The PDK used here is IHP SG13G2 with a modified .lib file: the timing, capacitance and power values were changed, while the .lef, .gds and wire RC files are unchanged. All results below are for the modified .lib, and differ from what the original PDK gives.

`config.mk`:
```
export PLATFORM = ihp-sg13g2
export DESIGN_NAME = led_blink_driver
export DESIGN_NICKNAME = d
export VERILOG_FILES = /design/src/rtl/led_blink_driver_pkg.sv /design/src/rtl/led_blink_driver_tick_prescaler.sv /design/src/rtl/led_blink_driver.sv
export SDC_FILE = /design/constraint.sdc
export NUM_CORES = 1
export LEC_CHECK = 0
export BUFFER_PORTS_ARGS = -buffer_cell sg13g2_buf_2
export CORE_MARGIN = 22
export CORE_UTILIZATION = 55
export DETAILED_ROUTE_END_ITERATION = 10
export GPL_TIMING_DRIVEN = 0
export LIB_FILES = /design/modified/sg13g2_stdcell_typ_1p20V_25C.lib
export PLACE_DENSITY = 0.79
export SLEW_MARGIN = 30
export SYNTH_ARGS = -nofsm -noshare
export SYNTH_HDL_FRONTEND = slang
export SYNTH_SLANG_ARGS = --single-unit
```
`constraint.sdc`:
```
create_clock -name i_clk -period 2.7 [get_ports i_clk]
set_clock_uncertainty 0.2 [all_clocks]
set_input_delay 0.27 -clock i_clk [delete_from_list [all_inputs] [get_ports i_clk]]
set_output_delay 0.27 -clock i_clk [all_outputs]
set_load 0.01 [all_outputs]
```
`src/rtl/led_blink_driver_pkg.sv`:
```
// Shared definitions for the LED blink driver.
//   state_t      : FSM state encoding (IDLE / ON / OFF), 2 bits.
//   phase_width  : width of the tick counter that times the ON and OFF phases,
//                  wide enough to hold max(on_ticks, off_ticks).
package led_blink_driver_pkg;

    typedef enum logic [1:0] {
        ST_IDLE = 2'd0,
        ST_ON   = 2'd1,
        ST_OFF  = 2'd2
    } state_t;

    function automatic int phase_width(input int on_ticks, input int off_ticks);
        int m;
        m = (on_ticks > off_ticks) ? on_ticks : off_ticks;
        return $clog2(m + 1);
    endfunction

endpackage

```
`src/rtl/led_blink_driver_tick_prescaler.sv`:
```
// Free-running slow time base.
//   i_clk   : system clock, rising edge
//   i_reset : asynchronous, active-low reset (counter returns to 0)
//   o_tick  : one-cycle pulse every 2^PRESCALE_W cycles, first one in cycle
//             2^PRESCALE_W-1 after reset release
module tick_prescaler #(
    parameter int PRESCALE_W = 17
) (
    input  logic i_clk,
    input  logic i_reset,
    output logic o_tick
);

    logic [PRESCALE_W-1:0] r_count;

    always_ff @(posedge i_clk or negedge i_reset) begin
        if (!i_reset) begin
            r_count <= '0;
        end else begin
            r_count <= r_count + 1'b1;
        end
    end

    // Tick on the all-ones count so the counter wrap and the tick coincide.
    assign o_tick = &r_count;

endmodule

```
`src/rtl/led_blink_driver.sv`:
```
// Turns single-cycle event pulses into human-visible LED blinks.
// Each accepted event yields one blink: ON_TICKS ticks lit, then OFF_TICKS
// ticks dark. Events that arrive while a blink is running are counted in a
// saturating pending counter and played back-to-back.
//   i_clk      : system clock, rising edge
//   i_reset    : asynchronous, active-low reset
//   i_event    : request pulse; every high cycle is one event
//   i_clear    : flush pending count and overflow flag (wins over i_event)
//   o_led      : registered LED drive (polarity set by LED_ACTIVE_LOW)
//   o_busy     : blink in progress or events pending
//   o_pending  : number of events waiting for a blink
//   o_overflow : sticky; an event was dropped because the counter was full
//
// Request semantics: there is no ready signal. An i_event cycle is accepted
// unless i_clear is high in the same cycle, or the counter is full and no
// blink is being started in that cycle (then it is dropped and o_overflow
// sets). A blink start consumes one pending event on a tick edge.
module led_blink_driver
    import led_blink_driver_pkg::*;
#(
    parameter int PRESCALE_W     = 17,
    parameter int ON_TICKS       = 8,
    parameter int OFF_TICKS      = 8,
    parameter int PEND_W         = 4,
    parameter int LED_ACTIVE_LOW = 0
) (
    input  logic              i_clk,
    input  logic              i_reset,
    input  logic              i_event,
    input  logic              i_clear,
    output logic              o_led,
    output logic              o_busy,
    output logic [PEND_W-1:0] o_pending,
    output logic              o_overflow
);

    localparam int                 PHASE_W  = phase_width(ON_TICKS, OFF_TICKS);
    localparam logic [PHASE_W-1:0] ON_LAST  = PHASE_W'(ON_TICKS - 1);
    localparam logic [PHASE_W-1:0] OFF_LAST = PHASE_W'(OFF_TICKS - 1);
    localparam logic [PEND_W-1:0]  PEND_MAX = '1;
    localparam logic               LED_OFF  = (LED_ACTIVE_LOW != 0);

    logic               w_tick;
    state_t             r_state;
    state_t             w_state_nxt;
    logic [PHASE_W-1:0] r_phase;
    logic [PHASE_W-1:0] w_phase_nxt;
    logic               w_consume;
    logic               w_pend_avail;
    logic               w_at_max;
    logic               w_inc;
    logic               w_drop;
    logic [PEND_W-1:0]  r_pending;
    logic               r_overflow;
    logic               r_led;

    tick_prescaler #(
        .PRESCALE_W (PRESCALE_W)
    ) u_prescaler (
        .i_clk   (i_clk),
        .i_reset (i_reset),
        .o_tick  (w_tick)
    );

    // A same-cycle clear empties the queue, so it also blocks a blink start.
    assign w_pend_avail = (r_pending != '0) && !i_clear;

    always_ff @(posedge i_clk or negedge i_reset) begin
        if (!i_reset) begin
            r_state <= ST_IDLE;
            r_phase <= '0;
        end else begin
            r_state <= w_state_nxt;
            r_phase <= w_phase_nxt;
        end
    end

    always_comb begin
        w_state_nxt = r_state;
        w_phase_nxt = r_phase;
        w_consume   = 1'b0;
        case (r_state)
            ST_IDLE: begin
                if (w_tick && w_pend_avail) begin
                    w_state_nxt = ST_ON;
                    w_phase_nxt = '0;
                    w_consume   = 1'b1;
                end
            end
            ST_ON: begin
                if (w_tick) begin
                    if (r_phase == ON_LAST) begin
                        w_state_nxt = ST_OFF;
                        w_phase_nxt = '0;
                    end else begin
                        w_phase_nxt = r_phase + 1'b1;
                    end
                end
            end
            ST_OFF: begin
                if (w_tick) begin
                    if (r_phase == OFF_LAST) begin
                        w_phase_nxt = '0;
                        if (w_pend_avail) begin
                            w_state_nxt = ST_ON;
                            w_consume   = 1'b1;
                        end else begin
                            w_state_nxt = ST_IDLE;
                        end
                    end else begin
                        w_phase_nxt = r_phase + 1'b1;
                    end
                end
            end
            default: begin
                w_state_nxt = ST_IDLE;
                w_phase_nxt = '0;
            end
        endcase
    end

    // A full counter still accepts an event when a blink consumes one in the
    // same cycle: the count stays at max and nothing is lost.
    assign w_at_max = (r_pending == PEND_MAX);
    assign w_inc    = i_event && (!w_at_max || w_consume);
    assign w_drop   = i_event && w_at_max && !w_consume;

    always_ff @(posedge i_clk or negedge i_reset) begin
        if (!i_reset) begin
            r_pending  <= '0;
            r_overflow <= 1'b0;
        end else if (i_clear) begin
            r_pending  <= '0;
            r_overflow <= 1'b0;
        end else begin
            r_pending <= r_pending + PEND_W'(w_inc) - PEND_W'(w_consume);
            if (w_drop) begin
                r_overflow <= 1'b1;
            end
        end
    end

    // Registered from the next state so the LED is lit exactly while in ON.
    always_ff @(posedge i_clk or negedge i_reset) begin
        if (!i_reset) begin
            r_led <= LED_OFF;
        end else begin
            r_led <= (w_state_nxt == ST_ON) ? ~LED_OFF : LED_OFF;
        end
    end

    assign o_led      = r_led;
    assign o_busy     = (r_state != ST_IDLE) || (r_pending != '0);
    assign o_pending  = r_pending;
    assign o_overflow = r_overflow;

endmodule
```
`ihp-sg13g2_excerpts/config.mk`:
```
# Some lines of ihp-sg13g2/config.mk
# The design's config.mk overrides what is set with ?=.
export DONT_USE_CELLS += \
sg13g2_lgcp_1 \
sg13g2_sighold \
sg13g2_slgcp_1 \
sg13g2_dfrbp_2
export CORE_MARGIN ?= 17.5
export PLACE_DENSITY ?= 0.65
export MIN_ROUTING_LAYER    ?= Metal2
export MAX_ROUTING_LAYER    ?= Metal5
```
`ihp-sg13g2_excerpts/tech.lef`:
```
# Some lines of ihp-sg13g2/lef/sg13g2_tech.lef
LAYER Metal1
  TYPE ROUTING ;
  DIRECTION HORIZONTAL ;
  PITCH 0.42 ;
  WIDTH 0.16 ;
END Metal1
LAYER Metal2
  TYPE ROUTING ;
  DIRECTION VERTICAL ;
  PITCH 0.48 ;
  WIDTH 0.20 ;
END Metal2
LAYER Metal3
  TYPE ROUTING ;
  DIRECTION HORIZONTAL ;
  PITCH 0.42 ;
  WIDTH 0.20 ;
END Metal3
LAYER Metal4
  TYPE ROUTING ;
  DIRECTION VERTICAL ;
  PITCH 0.48 ;
  WIDTH 0.20 ;
END Metal4
LAYER Metal5
  TYPE ROUTING ;
  DIRECTION HORIZONTAL ;
  PITCH 0.42 ;
  WIDTH 0.20 ;
END Metal5
# Some lines of ihp-sg13g2/lef/sg13g2_stdcell.lef
SITE CoreSite
  CLASS CORE ;
  SIZE 0.48 BY 3.78 ;
END CoreSite
```
`ihp-sg13g2_excerpts/setRC.tcl`:
```
# Some lines of ihp-sg13g2/setRC.tcl
# kohm/um and pF/um, for estimates until the routed wires are extracted.
set_layer_rc -layer Metal2 -resistance 2.53519E-03 -capacitance 1.69121E-04
set_layer_rc -layer Metal3 -resistance 1.54329E-03 -capacitance 1.82832E-04
set_layer_rc -layer Metal4 -resistance 6.31424E-04 -capacitance 1.66454E-04
set_layer_rc -layer Metal5 -resistance 6.84051E-04 -capacitance 8.57431E-05
set_wire_rc -signal -resistance 2.07259E-03 -capacitance 1.73072E-04
set_wire_rc -clock -resistance 2.48603E-03 -capacitance 1.44812E-04
```
`ihp-sg13g2_excerpts/modified/cells.lib`:
```
/* modified .lib (not the original values) */
/* Excerpt of the modified library that the flow read. Cells: for some kinds of gate, the type with
   the most total area after synthesis of run 1. Some cells of the worst setup path after layout of
   run 1 are included. Some of that path's arcs have their delay table, with only the index points
   near the path's slews and loads. Further tables are examples, with their first few index points
   only. Other cells, attributes and tables are omitted. */
/* /design/modified/sg13g2_stdcell_typ_1p20V_25C.lib (modified) */
library (sg13g2_stdcell_typ_1p20V_25C) {
  delay_model : table_lookup;
  capacitive_load_unit (1,pf);
  leakage_power_unit : "1pW";
  time_unit : "1ns";
  voltage_unit : "1V";
  nom_voltage : 1.2;
  power_lut_template (POWER_7x7ds1) {
    variable_1 : input_transition_time;
    variable_2 : total_output_net_capacitance;
  }
  lu_table_template (TIMING_DELAY_7x7ds1) {
    variable_1 : input_net_transition;
    variable_2 : total_output_net_capacitance;
  }
  power_lut_template (passive_POWER_7x1ds1) {
    variable_1 : input_transition_time;
  }
  cell (sg13g2_a21oi_1) {
    area : 9.072;
    cell_leakage_power : 146.531;
    pin (Y) {
      direction : "output";
      function : "!((A1*A2)+B1)";
      timing () {
        related_pin : "A1";
        timing_sense : negative_unate;
        timing_type : combinational;
        cell_rise (TIMING_DELAY_7x7ds1) {
          index_1 ("0.0186, 0.0966, 0.174");
          index_2 ("0.001, 0.0234");
          values ( \
            "0.0605142, 0.230527", \
            "0.0937157, 0.272399", \
            "0.11189, 0.307603" \
          );
        }
      }
    }
    pin (A1) {
      direction : "input";
      capacitance : 0.00253169;
      rise_capacitance : 0.00250817;
      fall_capacitance : 0.00255521;
    }
    pin (A2) {
      direction : "input";
      capacitance : 0.00256157;
      rise_capacitance : 0.00260049;
      fall_capacitance : 0.00252265;
    }
    pin (B1) {
      direction : "input";
      capacitance : 0.00241776;
      rise_capacitance : 0.00247699;
      fall_capacitance : 0.00235854;
    }
  }
  cell (sg13g2_and3_1) {
    area : 12.7008;
    cell_leakage_power : 189.194;
    pin (X) {
      direction : "output";
      function : "(A*B*C)";
    }
    pin (A) {
      direction : "input";
      capacitance : 0.00202858;
      rise_capacitance : 0.00202288;
      fall_capacitance : 0.00203426;
    }
    pin (B) {
      direction : "input";
      capacitance : 0.00201153;
      rise_capacitance : 0.00204522;
      fall_capacitance : 0.00197783;
    }
    pin (C) {
      direction : "input";
      capacitance : 0.00201798;
      rise_capacitance : 0.00206129;
      fall_capacitance : 0.00197468;
    }
  }
  cell (sg13g2_and3_2) {
    area : 12.7008;
    pin (X) {
      direction : "output";
      function : "(A*B*C)";
      timing () {
        related_pin : "B";
        timing_sense : positive_unate;
        timing_type : combinational;
        cell_rise (TIMING_DELAY_7x7ds1) {
          index_1 ("0.0186, 0.0966");
          index_2 ("0.001, 0.0468, 0.078");
          values ( \
            "0.164688, 0.28566, 0.347173", \
            "0.208874, 0.330386, 0.392213" \
          );
        }
      }
    }
    pin (A) {
      direction : "input";
      capacitance : 0.00204357;
      rise_capacitance : 0.00204058;
      fall_capacitance : 0.00204655;
    }
    pin (B) {
      direction : "input";
      capacitance : 0.00201917;
      rise_capacitance : 0.00205666;
      fall_capacitance : 0.00198167;
    }
    pin (C) {
      direction : "input";
      capacitance : 0.00202227;
      rise_capacitance : 0.00206877;
      fall_capacitance : 0.00197578;
    }
  }
  cell (sg13g2_and4_1) {
    area : 14.5152;
    pin (X) {
      direction : "output";
      function : "(A*B*C*D)";
      timing () {
        related_pin : "D";
        timing_sense : positive_unate;
        timing_type : combinational;
        cell_rise (TIMING_DELAY_7x7ds1) {
          index_1 ("0.0966, 0.174, 0.3294");
          index_2 ("0.001, 0.0234, 0.039");
          values ( \
            "0.227962, 0.341153, 0.402897", \
            "0.25588, 0.370494, 0.432223", \
            "0.298802, 0.417102, 0.479915" \
          );
        }
      }
    }
    pin (A) {
      direction : "input";
      capacitance : 0.00189582;
      rise_capacitance : 0.00188512;
      fall_capacitance : 0.00190651;
    }
    pin (B) {
      direction : "input";
      capacitance : 0.00199663;
      rise_capacitance : 0.00202421;
      fall_capacitance : 0.00196905;
    }
    pin (C) {
      direction : "input";
      capacitance : 0.00199295;
      rise_capacitance : 0.00202798;
      fall_capacitance : 0.00195793;
    }
    pin (D) {
      direction : "input";
      capacitance : 0.00199932;
      rise_capacitance : 0.0020419;
      fall_capacitance : 0.00195674;
    }
  }
  cell (sg13g2_buf_1) {
    area : 7.2576;
    cell_leakage_power : 73.9124;
    pin (X) {
      direction : "output";
      function : "A";
    }
    pin (A) {
      direction : "input";
      capacitance : 0.00187861;
      rise_capacitance : 0.00190297;
      fall_capacitance : 0.00185426;
    }
  }
  cell (sg13g2_buf_2) {
    area : 9.072;
    pin (X) {
      direction : "output";
      function : "A";
      timing () {
        related_pin : "A";
        timing_sense : positive_unate;
        timing_type : combinational;
        cell_rise (TIMING_DELAY_7x7ds1) {
          index_1 ("0.0186, 0.0966");
          index_2 ("0.001, 0.0468");
          values ( \
            "0.0588717, 0.132512", \
            "0.0981838, 0.172959" \
          );
        }
      }
    }
    pin (A) {
      direction : "input";
      capacitance : 0.00217399;
      rise_capacitance : 0.00221029;
      fall_capacitance : 0.00213768;
    }
  }
  cell (sg13g2_dfrbpq_1) {
    area : 48.9888;
    cell_leakage_power : 612.619;
    pin (Q) {
      direction : "output";
      function : "IQ";
      timing () {
        related_pin : "CLK";
        timing_sense : non_unate;
        timing_type : rising_edge;
        cell_rise (TIMING_DELAY_7x7ds1) {
          index_1 ("0.0186, 0.0966, 0.174");
          index_2 ("0.001, 0.0234");
          values ( \
            "0.190701, 0.270298", \
            "0.236537, 0.316836", \
            "0.267853, 0.348005" \
          );
        }
      }
    }
    pin (CLK) {
      direction : "input";
      capacitance : 0.00227114;
      rise_capacitance : 0.00243487;
      fall_capacitance : 0.00208012;
      internal_power () {
        rise_power (passive_POWER_7x1ds1) {
          index_1 ("0.0186, 0.0966, 0.174");
          values ( \
            "0.0194424, 0.0187625, 0.0188089" \
          );
        }
      }
    }
    pin (D) {
      direction : "input";
      capacitance : 0.00116409;
      rise_capacitance : 0.00115581;
      fall_capacitance : 0.00117237;
    }
    pin (RESET_B) {
      direction : "input";
      capacitance : 0.00417106;
      rise_capacitance : 0.0041792;
      fall_capacitance : 0.00416427;
    }
    ff (IQ,IQN) {
      clear : "RESET_B'";
      clocked_on : "CLK";
      next_state : "D";
    }
  }
  cell (sg13g2_inv_1) {
    area : 5.4432;
    cell_leakage_power : 68.0435;
    pin (Y) {
      direction : "output";
      function : "!(A)";
      timing () {
        related_pin : "A";
        timing_sense : negative_unate;
        timing_type : combinational;
        cell_rise (TIMING_DELAY_7x7ds1) {
          index_1 ("0.0186, 0.0966");
          index_2 ("0.001, 0.0234, 0.039");
          values ( \
            "0.0275567, 0.113762, 0.171704", \
            "0.0533768, 0.170688, 0.230938" \
          );
        }
      }
    }
    pin (A) {
      direction : "input";
      capacitance : 0.00209324;
      rise_capacitance : 0.00213102;
      fall_capacitance : 0.00205547;
    }
  }
  cell (sg13g2_mux2_1) {
    area : 18.144;
    cell_leakage_power : 310.387;
    pin (X) {
      direction : "output";
      function : "(!S*A0)+(S*A1)";
      timing () {
        related_pin : "A0";
        timing_sense : positive_unate;
        timing_type : combinational;
        cell_fall (TIMING_DELAY_7x7ds1) {
          index_1 ("0.0966, 0.174");
          index_2 ("0.001, 0.0234");
          values ( \
            "0.173857, 0.27581", \
            "0.206173, 0.311189" \
          );
        }
      }
    }
    pin (A0) {
      direction : "input";
      capacitance : 0.00186297;
      rise_capacitance : 0.00189142;
      fall_capacitance : 0.00183451;
    }
    pin (A1) {
      direction : "input";
      capacitance : 0.00193269;
      rise_capacitance : 0.00196102;
      fall_capacitance : 0.00190435;
    }
    pin (S) {
      direction : "input";
      capacitance : 0.00338371;
      rise_capacitance : 0.00341472;
      fall_capacitance : 0.0033527;
    }
  }
  cell (sg13g2_nand3_1) {
    area : 9.072;
    cell_leakage_power : 105.494;
    pin (Y) {
      direction : "output";
      function : "!(A*B*C)";
    }
    pin (A) {
      direction : "input";
      capacitance : 0.0025054;
      rise_capacitance : 0.00253669;
      fall_capacitance : 0.00247411;
    }
    pin (B) {
      direction : "input";
      capacitance : 0.00261826;
      rise_capacitance : 0.00270997;
      fall_capacitance : 0.00252654;
    }
    pin (C) {
      direction : "input";
      capacitance : 0.00259188;
      rise_capacitance : 0.00269722;
      fall_capacitance : 0.00248654;
    }
  }
  cell (sg13g2_nand4_1) {
    area : 10.8864;
    pin (Y) {
      direction : "output";
      function : "!(A*B*C*D)";
      timing () {
        related_pin : "A";
        timing_sense : negative_unate;
        timing_type : combinational;
        cell_fall (TIMING_DELAY_7x7ds1) {
          index_1 ("0.0186, 0.0966");
          index_2 ("0.001, 0.0234");
          values ( \
            "0.0919989, 0.380298", \
            "0.134087, 0.433897" \
          );
        }
      }
    }
    pin (A) {
      direction : "input";
      capacitance : 0.0024978;
      rise_capacitance : 0.00252515;
      fall_capacitance : 0.00247043;
    }
    pin (B) {
      direction : "input";
      capacitance : 0.002619;
      rise_capacitance : 0.00270307;
      fall_capacitance : 0.00253491;
    }
    pin (C) {
      direction : "input";
      capacitance : 0.00263529;
      rise_capacitance : 0.00273043;
      fall_capacitance : 0.00254016;
    }
    pin (D) {
      direction : "input";
      capacitance : 0.00260943;
      rise_capacitance : 0.0027155;
      fall_capacitance : 0.00250336;
    }
  }
  cell (sg13g2_nor2_1) {
    area : 7.2576;
    cell_leakage_power : 82.9235;
    pin (Y) {
      direction : "output";
      function : "!(A+B)";
      timing () {
        related_pin : "A";
        timing_sense : negative_unate;
        timing_type : combinational;
        cell_rise (TIMING_DELAY_7x7ds1) {
          index_1 ("0.0186, 0.0966, 0.174");
          index_2 ("0.001, 0.0234");
          values ( \
            "0.0432063, 0.178105", \
            "0.0675789, 0.210161", \
            "0.080822, 0.238132" \
          );
        }
      }
      internal_power () {
        related_pin : "B";
        rise_power (POWER_7x7ds1) {
          index_1 ("0.0186, 0.0966");
          index_2 ("0.001, 0.0234");
          values ( \
            "0.00339231, 0.0040268", \
            "0.00326562, 0.00364214" \
          );
        }
      }
    }
    pin (A) {
      direction : "input";
      capacitance : 0.0022197;
      rise_capacitance : 0.00219889;
      fall_capacitance : 0.0022405;
    }
    pin (B) {
      direction : "input";
      capacitance : 0.00213091;
      rise_capacitance : 0.00218472;
      fall_capacitance : 0.0020771;
    }
  }
  cell (sg13g2_o21ai_1) {
    area : 9.072;
    cell_leakage_power : 84.8488;
    pin (Y) {
      direction : "output";
      function : "!((A1+A2)*B1)";
      timing () {
        related_pin : "A1";
        timing_sense : negative_unate;
        timing_type : combinational;
        cell_rise (TIMING_DELAY_7x7ds1) {
          index_1 ("0.0186, 0.0966");
          index_2 ("0.001, 0.0234");
          values ( \
            "0.0614942, 0.205737", \
            "0.0877204, 0.235549" \
          );
        }
      }
    }
    pin (A1) {
      direction : "input";
      capacitance : 0.0030344;
      rise_capacitance : 0.00311776;
      fall_capacitance : 0.00295103;
    }
    pin (A2) {
      direction : "input";
      capacitance : 0.00300654;
      rise_capacitance : 0.00317479;
      fall_capacitance : 0.00283829;
    }
    pin (B1) {
      direction : "input";
      capacitance : 0.00288867;
      rise_capacitance : 0.00296966;
      fall_capacitance : 0.00280768;
    }
  }
  cell (sg13g2_or2_1) {
    area : 9.072;
    cell_leakage_power : 111.448;
    pin (X) {
      direction : "output";
      function : "(A+B)";
      timing () {
        related_pin : "A";
        timing_sense : positive_unate;
        timing_type : combinational;
        cell_rise (TIMING_DELAY_7x7ds1) {
          index_1 ("0.0186, 0.0966, 0.174");
          index_2 ("0.001, 0.0234, 0.039");
          values ( \
            "0.055803, 0.121118, 0.164116", \
            "0.0925951, 0.158428, 0.201479", \
            "0.116322, 0.183015, 0.226026" \
          );
        }
      }
    }
    pin (A) {
      direction : "input";
      capacitance : 0.0017775;
      rise_capacitance : 0.0017707;
      fall_capacitance : 0.0017843;
    }
    pin (B) {
      direction : "input";
      capacitance : 0.00165393;
      rise_capacitance : 0.00169125;
      fall_capacitance : 0.00161659;
    }
  }
  cell (sg13g2_xnor2_1) {
    area : 14.5152;
    cell_leakage_power : 134.389;
    pin (Y) {
      direction : "output";
      function : "!(A^B)";
      timing () {
        related_pin : "A";
        timing_sense : non_unate;
        timing_type : combinational;
        cell_rise (TIMING_DELAY_7x7ds1) {
          index_1 ("0.0186, 0.0966, 0.174");
          index_2 ("0.001, 0.0234");
          values ( \
            "0.0641874, 0.21997", \
            "0.0966866, 0.257928", \
            "0.116876, 0.290713" \
          );
        }
      }
      internal_power () {
        related_pin : "B";
        rise_power (POWER_7x7ds1) {
          index_1 ("0.0186, 0.0966");
          index_2 ("0.001, 0.0234");
          values ( \
            "0.0156707, 0.0156056", \
            "0.0150064, 0.015317" \
          );
        }
      }
    }
    pin (A) {
      direction : "input";
      capacitance : 0.00483474;
      rise_capacitance : 0.00486328;
      fall_capacitance : 0.0048062;
    }
    pin (B) {
      direction : "input";
      capacitance : 0.00437595;
      rise_capacitance : 0.00439426;
      fall_capacitance : 0.00435763;
    }
  }
}
```
# results with the modified .lib
Use of the excerpt's cells after synthesis of run 1
cells by type
  cell                           count  area of all instances (µm²)
  dfrbpq_1                       28     1,371.7
  xnor2_1                        11     159.7
  nor2_1                         12     87.1
  nand3_1                        9      81.6
  o21ai_1                        8      72.6
  a21oi_1                        7      63.5
  and3_1                         5      63.5
  mux2_1                         3      54.4
  and4_1                         2      29.0
  inv_1                          5      27.2
  buf_1                          3      21.8
  or2_1                          2      18.1
  and3_2                         1      12.7
  nand4_1                        1      10.9
  buf_2                          1      9.1
  types not in the excerpt (12)  44     455.4
  all cells                      142    2,538.3

Slew, load and delay along the final worst setup path of run 1
Loads are pin plus wire capacitance. Wire resistance can move a delay away from a plain table lookup.

launch
  kind = reg2reg
  clock arrival at the launching flip-flop = 0.2033 ns

arcs
  cell      timing arc  edge in and out  wire delay to the input (ns)  slew at the input (ns)  fanout  load (pF)  cell delay (ns)
  dfrbpq_1  CLK -> Q    rise -> rise     0.0000                        0.0642                  5       0.0194     0.2832
  and4_1    D -> X      rise -> rise     0.0001                        0.1054                  1       0.0031     0.2417
  buf_2     A -> X      rise -> rise     0.0000                        0.0533                  5       0.0200     0.1071
  and3_2    B -> X      rise -> rise     0.0002                        0.0540                  3       0.0135     0.2178
  nand4_1   A -> Y      rise -> fall     0.0002                        0.0716                  6       0.0232     0.4142
  nand2b_1  A_N -> Y    fall -> fall     0.0002                        0.4632                  2       0.0072     0.2994
  mux2_1    A0 -> X     fall -> fall     0.0000                        0.1042                  1       0.0052     0.1960
  mux2_1    S -> X      fall -> rise     0.0000                        0.0566                  1       0.0019     0.1818

end of the path
  arrival time = 2.1453 ns
  data required time = 2.5645 ns
  path slack = 0.4192 ns

# results with the modified .lib
==> flow_summary.toml, run 1 <==
[cts]
post-cts-setup-buffers = 0
ctsHoldBuffers = 0
cts_tree = "done"
clk_pin_slew_worst_paths_ns = 0.07
clk_latency_ns = 0.21
cts_resized = 0
root_buffer = "buf_2"
clockBufferDepth = 2
htreeDepth = 2
cts.sinks = 28
cts_inserted_buffers = 5

[floorplanning]
die_y_um = 112
start_util_pct = 58.4
die_w_um = 112
rows = 17
die_area_um2 = 12500
taps = 0
io-pin-count = 11
coreArea_um2 = 4350

[setup_path]
cp_max_fo = 6
critical_path_class = "reg -> reg"
start_kind = "register"
crit_buf_inv = 1
crit_path_max_incr_delay_ns = 0.41
path_delay_family = "simple AND/OR/NAND/NOR gates"
slowest_stage = "nand4_1"
required_ns = 2.56
cp_common_cell = "mux2_1"
critPathCaptureType = "register"
cp.arrival_ns = 2.15
path_cells = "and4_1 -> buf_2 -> and3_2 -> nand4_1 -> nand2b_1 -> mux2_1 -> mux2_1"

[sta]
rsz0062_at_grt = "false"
drv_fanout = 0
max_slew_margin_pct = 81.5
setup_violations = 0
tns_ns = 0
fmax_mhz = 438
worst_pin_slew_ns = 0.463
final-hold-violation-count = 0
period_minus_slack_ns = 2.28
final.period_utilization_pct = 84.5
maxSlewViolCount = 0

[global_routing]
grtUsageTotal_pct = 4.60
grt_max_degree = 9
antenna_found_initial = 0
grt_pass1_vias = 1087
grt_pass1_wl_um = 6410
overflow = 0

[pwr]
p_leak_nw = 121
total_power_mw = 1.11
max-vdd-ir-drop_uv = 2220
power.density_nw_per_um2 = 407

[placement]
io_buffers = 10
dp_hpwl_um = 3020
placed_area_um2 = 2690
gp_congestion = 0.472
dp_cells = 160

[detailed_routing]
wl_um = 3800
first_pass_iters = 4
drt_iter0_markers = 44
drc_errors = 0
route.vias.total = 1041
wire_per_inst_um = 23.0
route.layer.metal2.wl_um = 2200
route.metal4.wl_um = 144
via_per_inst = 6.31
ant_nets = 0
wl_metal3_um = 1450

[outcome]
status = "completed"

[final_layout]
final_area_um2 = 2730
layout.nets = 171
nFillCells = 227
area_growth_pct = 7.65
layout-drive-gt1-share_pct = 11.5
antennaDiodeCount = 0
stdcell_count = 165

[job]
cap_violations = 0

[logic_synthesis]
seq_area_frac_synth_pct = 54.0
synth_warnings = 1
ys_ff_latch = 28
syn_area_per_cell_um2 = 17.9
syn-num-nets = 146
netlist_area_um2 = 2540
synthCells = 142
synth.distinct_cells = 27

[hold_path]
hold_path.class = "in -> reg"
## report_power, final
part	internal, mW	switching [mW]	total (mW)
Clock	0.0552	0.0688	0.124
Sequential	0.961	0.00232	0.963
Combinational	0.0119	0.0114	0.0233
## metal layers
layer / share of wire, % / global-route usage [%] / vias to the layer above
Metal5: 0 / 0 / -
Metal4: 3.8 / 0 / 0
Metal3: 38 / 6.66 / 41
Metal2: 58 / 12.5 / 447
Metal1: - / - / 553
## stage by stage
step	hold slack (ns)	util, %	setup slack [ns]
2_1_floorplan	0.108	-	0.689
3_3_place_gp	0.124	60.5	0.539
3_5_place_dp	0.127	61.8	0.456
4_1_cts	0.0117	62.8	0.423
5_1_grt	0.00289	62.8	0.306
6_report	0.0218	62.8	0.419
## synth_stat cells (all sizes together)
| cell type | count | area [µm²] |
|---|---|---|
| nand4 | 1 | 10.9 |
| a21o | 3 | 38.1 |
| and2 | 5 | 45.4 |
| mux2 | 4 | 74.4 |
| nor2b | 5 | 45.4 |
| o21ai | 8 | 72.6 |
| and4 | 3 | 45.4 |
| nor2 | 12 | 87.1 |
| nand3 | 9 | 81.6 |
| nand3b | 1 | 12.7 |
| buf | 4 | 30.8 |
| a22oi | 1 | 10.8 |
| nand2b | 1 | 9.07 |
| and3 | 6 | 76.2 |
| nand2 | 11 | 79.8 |
| or2 | 2 | 18.1 |
| xor2 | 7 | 102 |
| dfrbpq | 28 | 1370 |
| inv | 5 | 27.2 |
| a21oi | 7 | 63.5 |
| nor4 | 2 | 21.8 |
| nor3 | 6 | 54.4 |
| xnor2 | 11 | 160 |
## final timing paths
| path | start | to | slack (ns) | depth (start not counted) |
|---|---|---|---|---|
| worst max-delay path | u_prescaler.r_count[0]$_DFF_PN0_ | o_pending[2]$_DFF_PN0_ | 0.42 | 7 |
| min in group asynchronous | i_reset | r_phase[3]$_DFFE_PN0P_ | 0.32 | 3 |
| max in group asynchronous | i_reset | u_prescaler.r_count[0]$_DFF_PN0_ | 1.83 | 3 |
| worst min register to register | u_prescaler.r_count[10]$_DFF_PN0_ | u_prescaler.r_count[10]$_DFF_PN0_ | 0.15 | 1 |
| worst max register to register | u_prescaler.r_count[0]$_DFF_PN0_ | o_pending[2]$_DFF_PN0_ | 0.42 | 7 |
| worst min-delay path | i_clear | o_overflow$_DFFE_PN0P_ | 0.02 | 2 |
## cell families after synthesis
| kind of cell | after synthesis | synth area share, % |
|---|---|---|
| and+or+nand+nor | 64 | 23.2 |
| DFF | 28 | 54.0 |
| AOI/OAI and AO/OA | 19 | 7.29 |
| xor gates and xnor gates | 18 | 10.3 |
| buffers and inverters | 9 | 2.29 |
| muxes | 4 | 2.93 |
## area by class of cell
type | instances | area (µm²) | area share [%]
inverters | 5 | 27.2 | 0.996
plain buffers | 4 | 30.8 | 1.13
multi-input cells | 105 | 1110 | 40.6
clock buffers | 5 | 45.4 | 1.66
flip-flops and latches | 28 | 1370 | 50.2
repair buffers | 18 | 149 | 5.44
## registers in the layout (all words and copies together) (netlist names)
signal	count
o_led	1
o_overflow	1
o_pending	4
r_phase	4
r_state	1
u_prescaler.r_count	17
## placed cells by master (no fill, tap or decap)
| cell | count |
|---|---|
| a21o_1 | 3 |
| a21oi_1 | 7 |
| a22oi_1 | 1 |
| and2_1 | 5 |
| and3_1 | 5 |
| and3_2 | 1 |
| and4_1 | 2 |
| and4_2 | 1 |
| buf_1 | 11 |
| buf_2 | 16 |
| dfrbpq_1 | 28 |
| inv_1 | 5 |
| mux2_1 | 3 |
| mux2_2 | 1 |
| nand2_1 | 11 |
| nand2b_1 | 1 |
| nand3_1 | 9 |
| nand3b_1 | 1 |
| nand4_1 | 1 |
| nor2_1 | 12 |
| nor2b_1 | 5 |
| nor3_1 | 6 |
| nor4_1 | 2 |
| o21ai_1 | 8 |
| or2_1 | 2 |
| xnor2_1 | 11 |
| xor2_1 | 7 |
Power figures use the tool's default switching activity.
==> inputs of run 2 (changes only) <==
- clock period: 2.7 -> 2.2 ns (I/O delays scaled with it)
# results with the modified .lib
==> flow_summary.toml, run 2 (same netlist as run 1, synthesis figures left out) <==
[sta]
fmax_mhz = 487
maxSlewViolCount = 0
drv_fanout = 0
setup_violations = 0
holdWs_ns = 0.143
rsz0062_at_grt = "false"
final.period_utilization_pct = 93.3
final-hold-violation-count = 0
max_slew_margin_pct = 88.1
worst_pin_slew_ns = 0.299
period_minus_slack_ns = 2.05

[cts]
clk_pin_slew_worst_paths_ns = 0.07
clk_latency_ns = 0.21
clockBufferDepth = 2
root_buffer = "buf_2"
htreeDepth = 2
cts.sinks = 28
cts_inserted_buffers = 5
cts_resized = 0
cts_tree = "done"

[final_layout]
final_cell_mix = "dfrbpq_1 (28), buf_2 (16), nor2_1 (12), buf_1 (12)"
nFillCells = 224
layout-drive-gt1-share_pct = 11.4
area_growth_pct = 8.58
antennaDiodeCount = 0
final_area_um2 = 2760
utilization_pct = 63.4
multi_input_area_um2 = 1110
largest_reg_flops = 17
stdcell_count = 167
layout.nets = 173
final-seq-area_um2 = 1370
largest-register = "u_prescaler.r_count"
final_common_cell = "dfrbpq_1"

[floorplanning]
die_w_um = 112
start_util_pct = 58.4
rows = 17
taps = 0
io-pin-count = 11
coreArea_um2 = 4350
die_area_um2 = 12500
die_y_um = 112

[setup_path]
critical_path_class = "reg -> reg"
cp_max_fo = 8
start_kind = "register"
critPathCaptureType = "register"
required_ns = 2.07
cp.arrival_ns = 1.92

[detailed_routing]
wl_um = 3880
first_pass_iters = 4
drt_iter0_markers = 47
via_per_inst = 6.23
drc_errors = 0
wire_per_inst_um = 23.2
ant_nets = 0
route.vias.total = 1040

[job]
cap_violations = 0

[global_routing]
grt_pass1_vias = 1094
antenna_found_initial = 0
grt_max_degree = 9
use_metal3_pct = 6.69
use_metal4_pct = 0
grt_pass1_wl_um = 6490
overflow = 0
grt-busiest-layer = "Metal2"
use_metal2_pct = 12.8
grtUsageTotal_pct = 4.66

[placement]
gp_congestion = 0.472
placed_area_um2 = 2690
dp_cells = 160
io_buffers = 10
dp_hpwl_um = 3020

[outcome]
status = "completed"

[hold_path]
hold_path.class = "in -> reg"

[pwr]
p_leak_nw = 120
max-vdd-ir-drop_uv = 2670
power.density_nw_per_um2 = 495
total_power_mw = 1.36
==> run 2: changes by cell type in the layout (fill, tap and decap cells not counted), sizes merged <==
| cell | previous run | this run |
|---|---|---|
| buf | 27 | 28 |
| dlygate4sd3 | 0 | 1 |
==> run 2: through the flow <==
stage               worst slack (ns)  TNS, ns
global placement              0.0393        0
floorplan                      0.189        0
detailed placement           -0.0441  -0.0441
global route                  0.0250        0
CTS                            0.168        0
finish                         0.147        0
==> run 2: final timing paths <==
path                                                    from                                end  slack (ns)  cells past startpoint
setup / recovery            u_prescaler.r_count[0]$_DFF_PN0_               r_state[1]$_DFF_PN0_        0.15                      8
hold / removal                                       i_event             o_pending[0]$_DFF_PN0_        0.14                      4
setup reg to reg            u_prescaler.r_count[0]$_DFF_PN0_               r_state[1]$_DFF_PN0_        0.15                      8
hold reg to reg            u_prescaler.r_count[10]$_DFF_PN0_  u_prescaler.r_count[10]$_DFF_PN0_        0.15                      1
max in group asynchronous                            i_reset   u_prescaler.r_count[0]$_DFF_PN0_        1.39                      3
min in group asynchronous                            i_reset             r_phase[3]$_DFFE_PN0P_        0.26                      3
==> run 2: timing repair <==
item	CTS	global route
endpoints found under the hold margin	2	0
setup buffers	1	0
setup endpoints to repair	1	0
hold buffers	1	0
==> run 2: cell type report <==
class                      count  share of cell area (%)
buffer                         4                    1.12
clock buffer                   5                    1.65
inverter                       5                   0.987
multi-input combinational    105                    40.2
sequential                    28                    49.8
timing repair buffer          20                    6.25
==> run 2: metal layers <==
layer   vias up  routed length, µm
Metal5        -                  0
Metal4        0                152
Metal3       39               1460
Metal2      445               2270
Metal1      556                  -
==> run 2: power by group <==
group | switching, mW | total [mW] | internal [mW]
clock network | 0.0843 | 0.152 | 0.0677
logic | 0.0142 | 0.0302 | 0.0160
registers | 0.00282 | 1.18 | 1.18
==> run 2: critical path, cell delays in order, from the launching register on <==
cell      delay (ns)
dfrbpq_1        0.28
and4_1          0.24
buf_2           0.11
and3_2          0.22
and2_1          0.14
buf_1           0.11
buf_1           0.16
nand3_1         0.23
mux2_1          0.24
==> inputs of run 3 (changes only) <==
- BUFFER_PORTS_ARGS: -buffer_cell sg13g2_buf_2 -> default
- DONT_BUFFER_PORTS: default -> 1
- PLACE_DENSITY: 0.79 -> 0.75
# results with the modified .lib
==> flow_summary.toml, run 3 (same netlist as run 1, synthesis figures left out) <==
[outcome]
status = "completed"

[final_layout]
largest-register = "u_prescaler.r_count"
antennaDiodeCount = 0
final_cell_mix = "dfrbpq_1 (28), nor2_1 (12), buf_1 (12)"
layout-drive-gt1-share_pct = 6.83
stdcell_count = 161
final_common_cell = "dfrbpq_1"
layout.nets = 167
area_growth_pct = 7.01
utilization_pct = 62.5
largest_reg_flops = 17

[sta]
fmax_mhz = 494
setup_violations = 0
worst_pin_slew_ns = 0.281
rsz0062_at_grt = "false"
period_minus_slack_ns = 2.02
holdWs_ns = 0.0249
drv_fanout = 0
final-hold-violation-count = 0
maxSlewViolCount = 0
max_slew_margin_pct = 88.8
final.period_utilization_pct = 92.0

[detailed_routing]
first_pass_iters = 4
wire_per_inst_um = 23.3
route.vias.total = 1036
drt_iter0_markers = 35
wl_um = 3750
drc_errors = 0
ant_nets = 0
via_per_inst = 6.43

[setup_path]
rrSetupSlack_ns = 0.18
path_cells = "and4_1 -> buf_2 -> and3_2 -> and2_1 -> buf_1 -> buf_2 -> nand2_1 -> a21o_1 -> and3_1"
slowest_stage = "dfrbpq_1"
crit_path_max_incr_delay_ns = 0.28
critical_path_class = "reg -> reg"
start_kind = "register"
cp_common_cell = "buf_2"
cp.arrival_ns = 1.90
critPathCaptureType = "register"
required_ns = 2.07
cp_max_fo = 8

[floorplanning]
coreArea_um2 = 4350
rows = 17
die_area_um2 = 12500
die_w_um = 112
io-pin-count = 11
taps = 0
start_util_pct = 58.4
die_y_um = 112

[hold_path]
hold_path.class = "in -> reg"

[job]
cap_violations = 0

[global_routing]
grtUsageTotal_pct = 4.24
grt_max_degree = 29
grt_pass1_wl_um = 5810
antenna_found_initial = 0
grt_pass1_vias = 976
overflow = 0

[cts]
cts.sinks = 28
cts_tree = "done"
cts_inserted_buffers = 5
clk_pin_slew_worst_paths_ns = 0.08
clockBufferDepth = 2
root_buffer = "buf_2"
clk_latency_ns = 0.21
htreeDepth = 2

[placement]
io_buffers = 0
gp_congestion = 0.473
dp_cells = 145
dp_hpwl_um = 2610

[pwr]
power.density_nw_per_um2 = 502
max-vdd-ir-drop_uv = 3330
p_leak_nw = 124
[run 3: cell type report]
type,instances,area [µm²]
multi-input cells,105,1110
plain buffers,4,30.8
flip-flops and latches,28,1370
inverters,5,27.2
fillers,218,1630
clock buffers,5,45.4
repair buffers,14,132
[run 3: metal layers]
metal / vias up / routed length, µm / global-route usage [%]
Metal5: - / 0 / 0
Metal2: 471 / 2120 / 11.1
Metal1: 543 / - / -
Metal3: 22 / 1560 / 6.48
Metal4: 0 / 66 / 0
[run 3: metrics by stage]
| stage | cell area, µm² | setup TNS [ns] | total power, mW | setup slack [ns] |
|---|---|---|---|---|
| after floorplan | 2540 | 0 | 1.22 | 0.189 |
| after global placement | 2540 | 0 | 1.22 | 0.0388 |
| after detailed placement | 2560 | -0.0254 | 1.22 | -0.0254 |
| after CTS | 2660 | 0 | 1.36 | 0.109 |
| after global routing | 2720 | 0 | 1.38 | 0.0564 |
| final | 2720 | 0 | 1.36 | 0.176 |
[run 3: path summary, 6_finish.rpt]
kind,start,endpoint,cells past startpoint
max,u_prescaler.r_count[0]$_DFF_PN0_,r_phase[1]$_DFFE_PN0P_,9
min,i_event,o_pending[0]$_DFF_PN0_,3
max reg2reg,u_prescaler.r_count[0]$_DFF_PN0_,r_phase[1]$_DFFE_PN0P_,9
min reg2reg,u_prescaler.r_count[10]$_DFF_PN0_,u_prescaler.r_count[10]$_DFF_PN0_,1
max in group asynchronous,i_reset,u_prescaler.r_count[12]$_DFF_PN0_,4
min in group asynchronous,i_reset,u_prescaler.r_count[8]$_DFF_PN0_,2
[run 3: what timing repair did]
item	in CTS	in global routing
pin swaps	0	1
setup buffers	3	0
hold endpoints to repair	32	1
resized for setup	0	1
hold buffers	2	1
endpoints found under the setup margin	1	2
[run 3: power breakdown]
group	switching [mW]	internal, mW
logic	0.0120	0.0148
registers	0.00396	1.18
clock network	0.0840	0.0678
[run 3: critical path, delay by kind of cell, from the launching register on]
family                 cells  cell delay, ns
and+or+nand+nor            5            0.88
DFF                        1            0.28
buffers and inverters      3            0.34
AOI/OAI and AO/OA          1            0.20
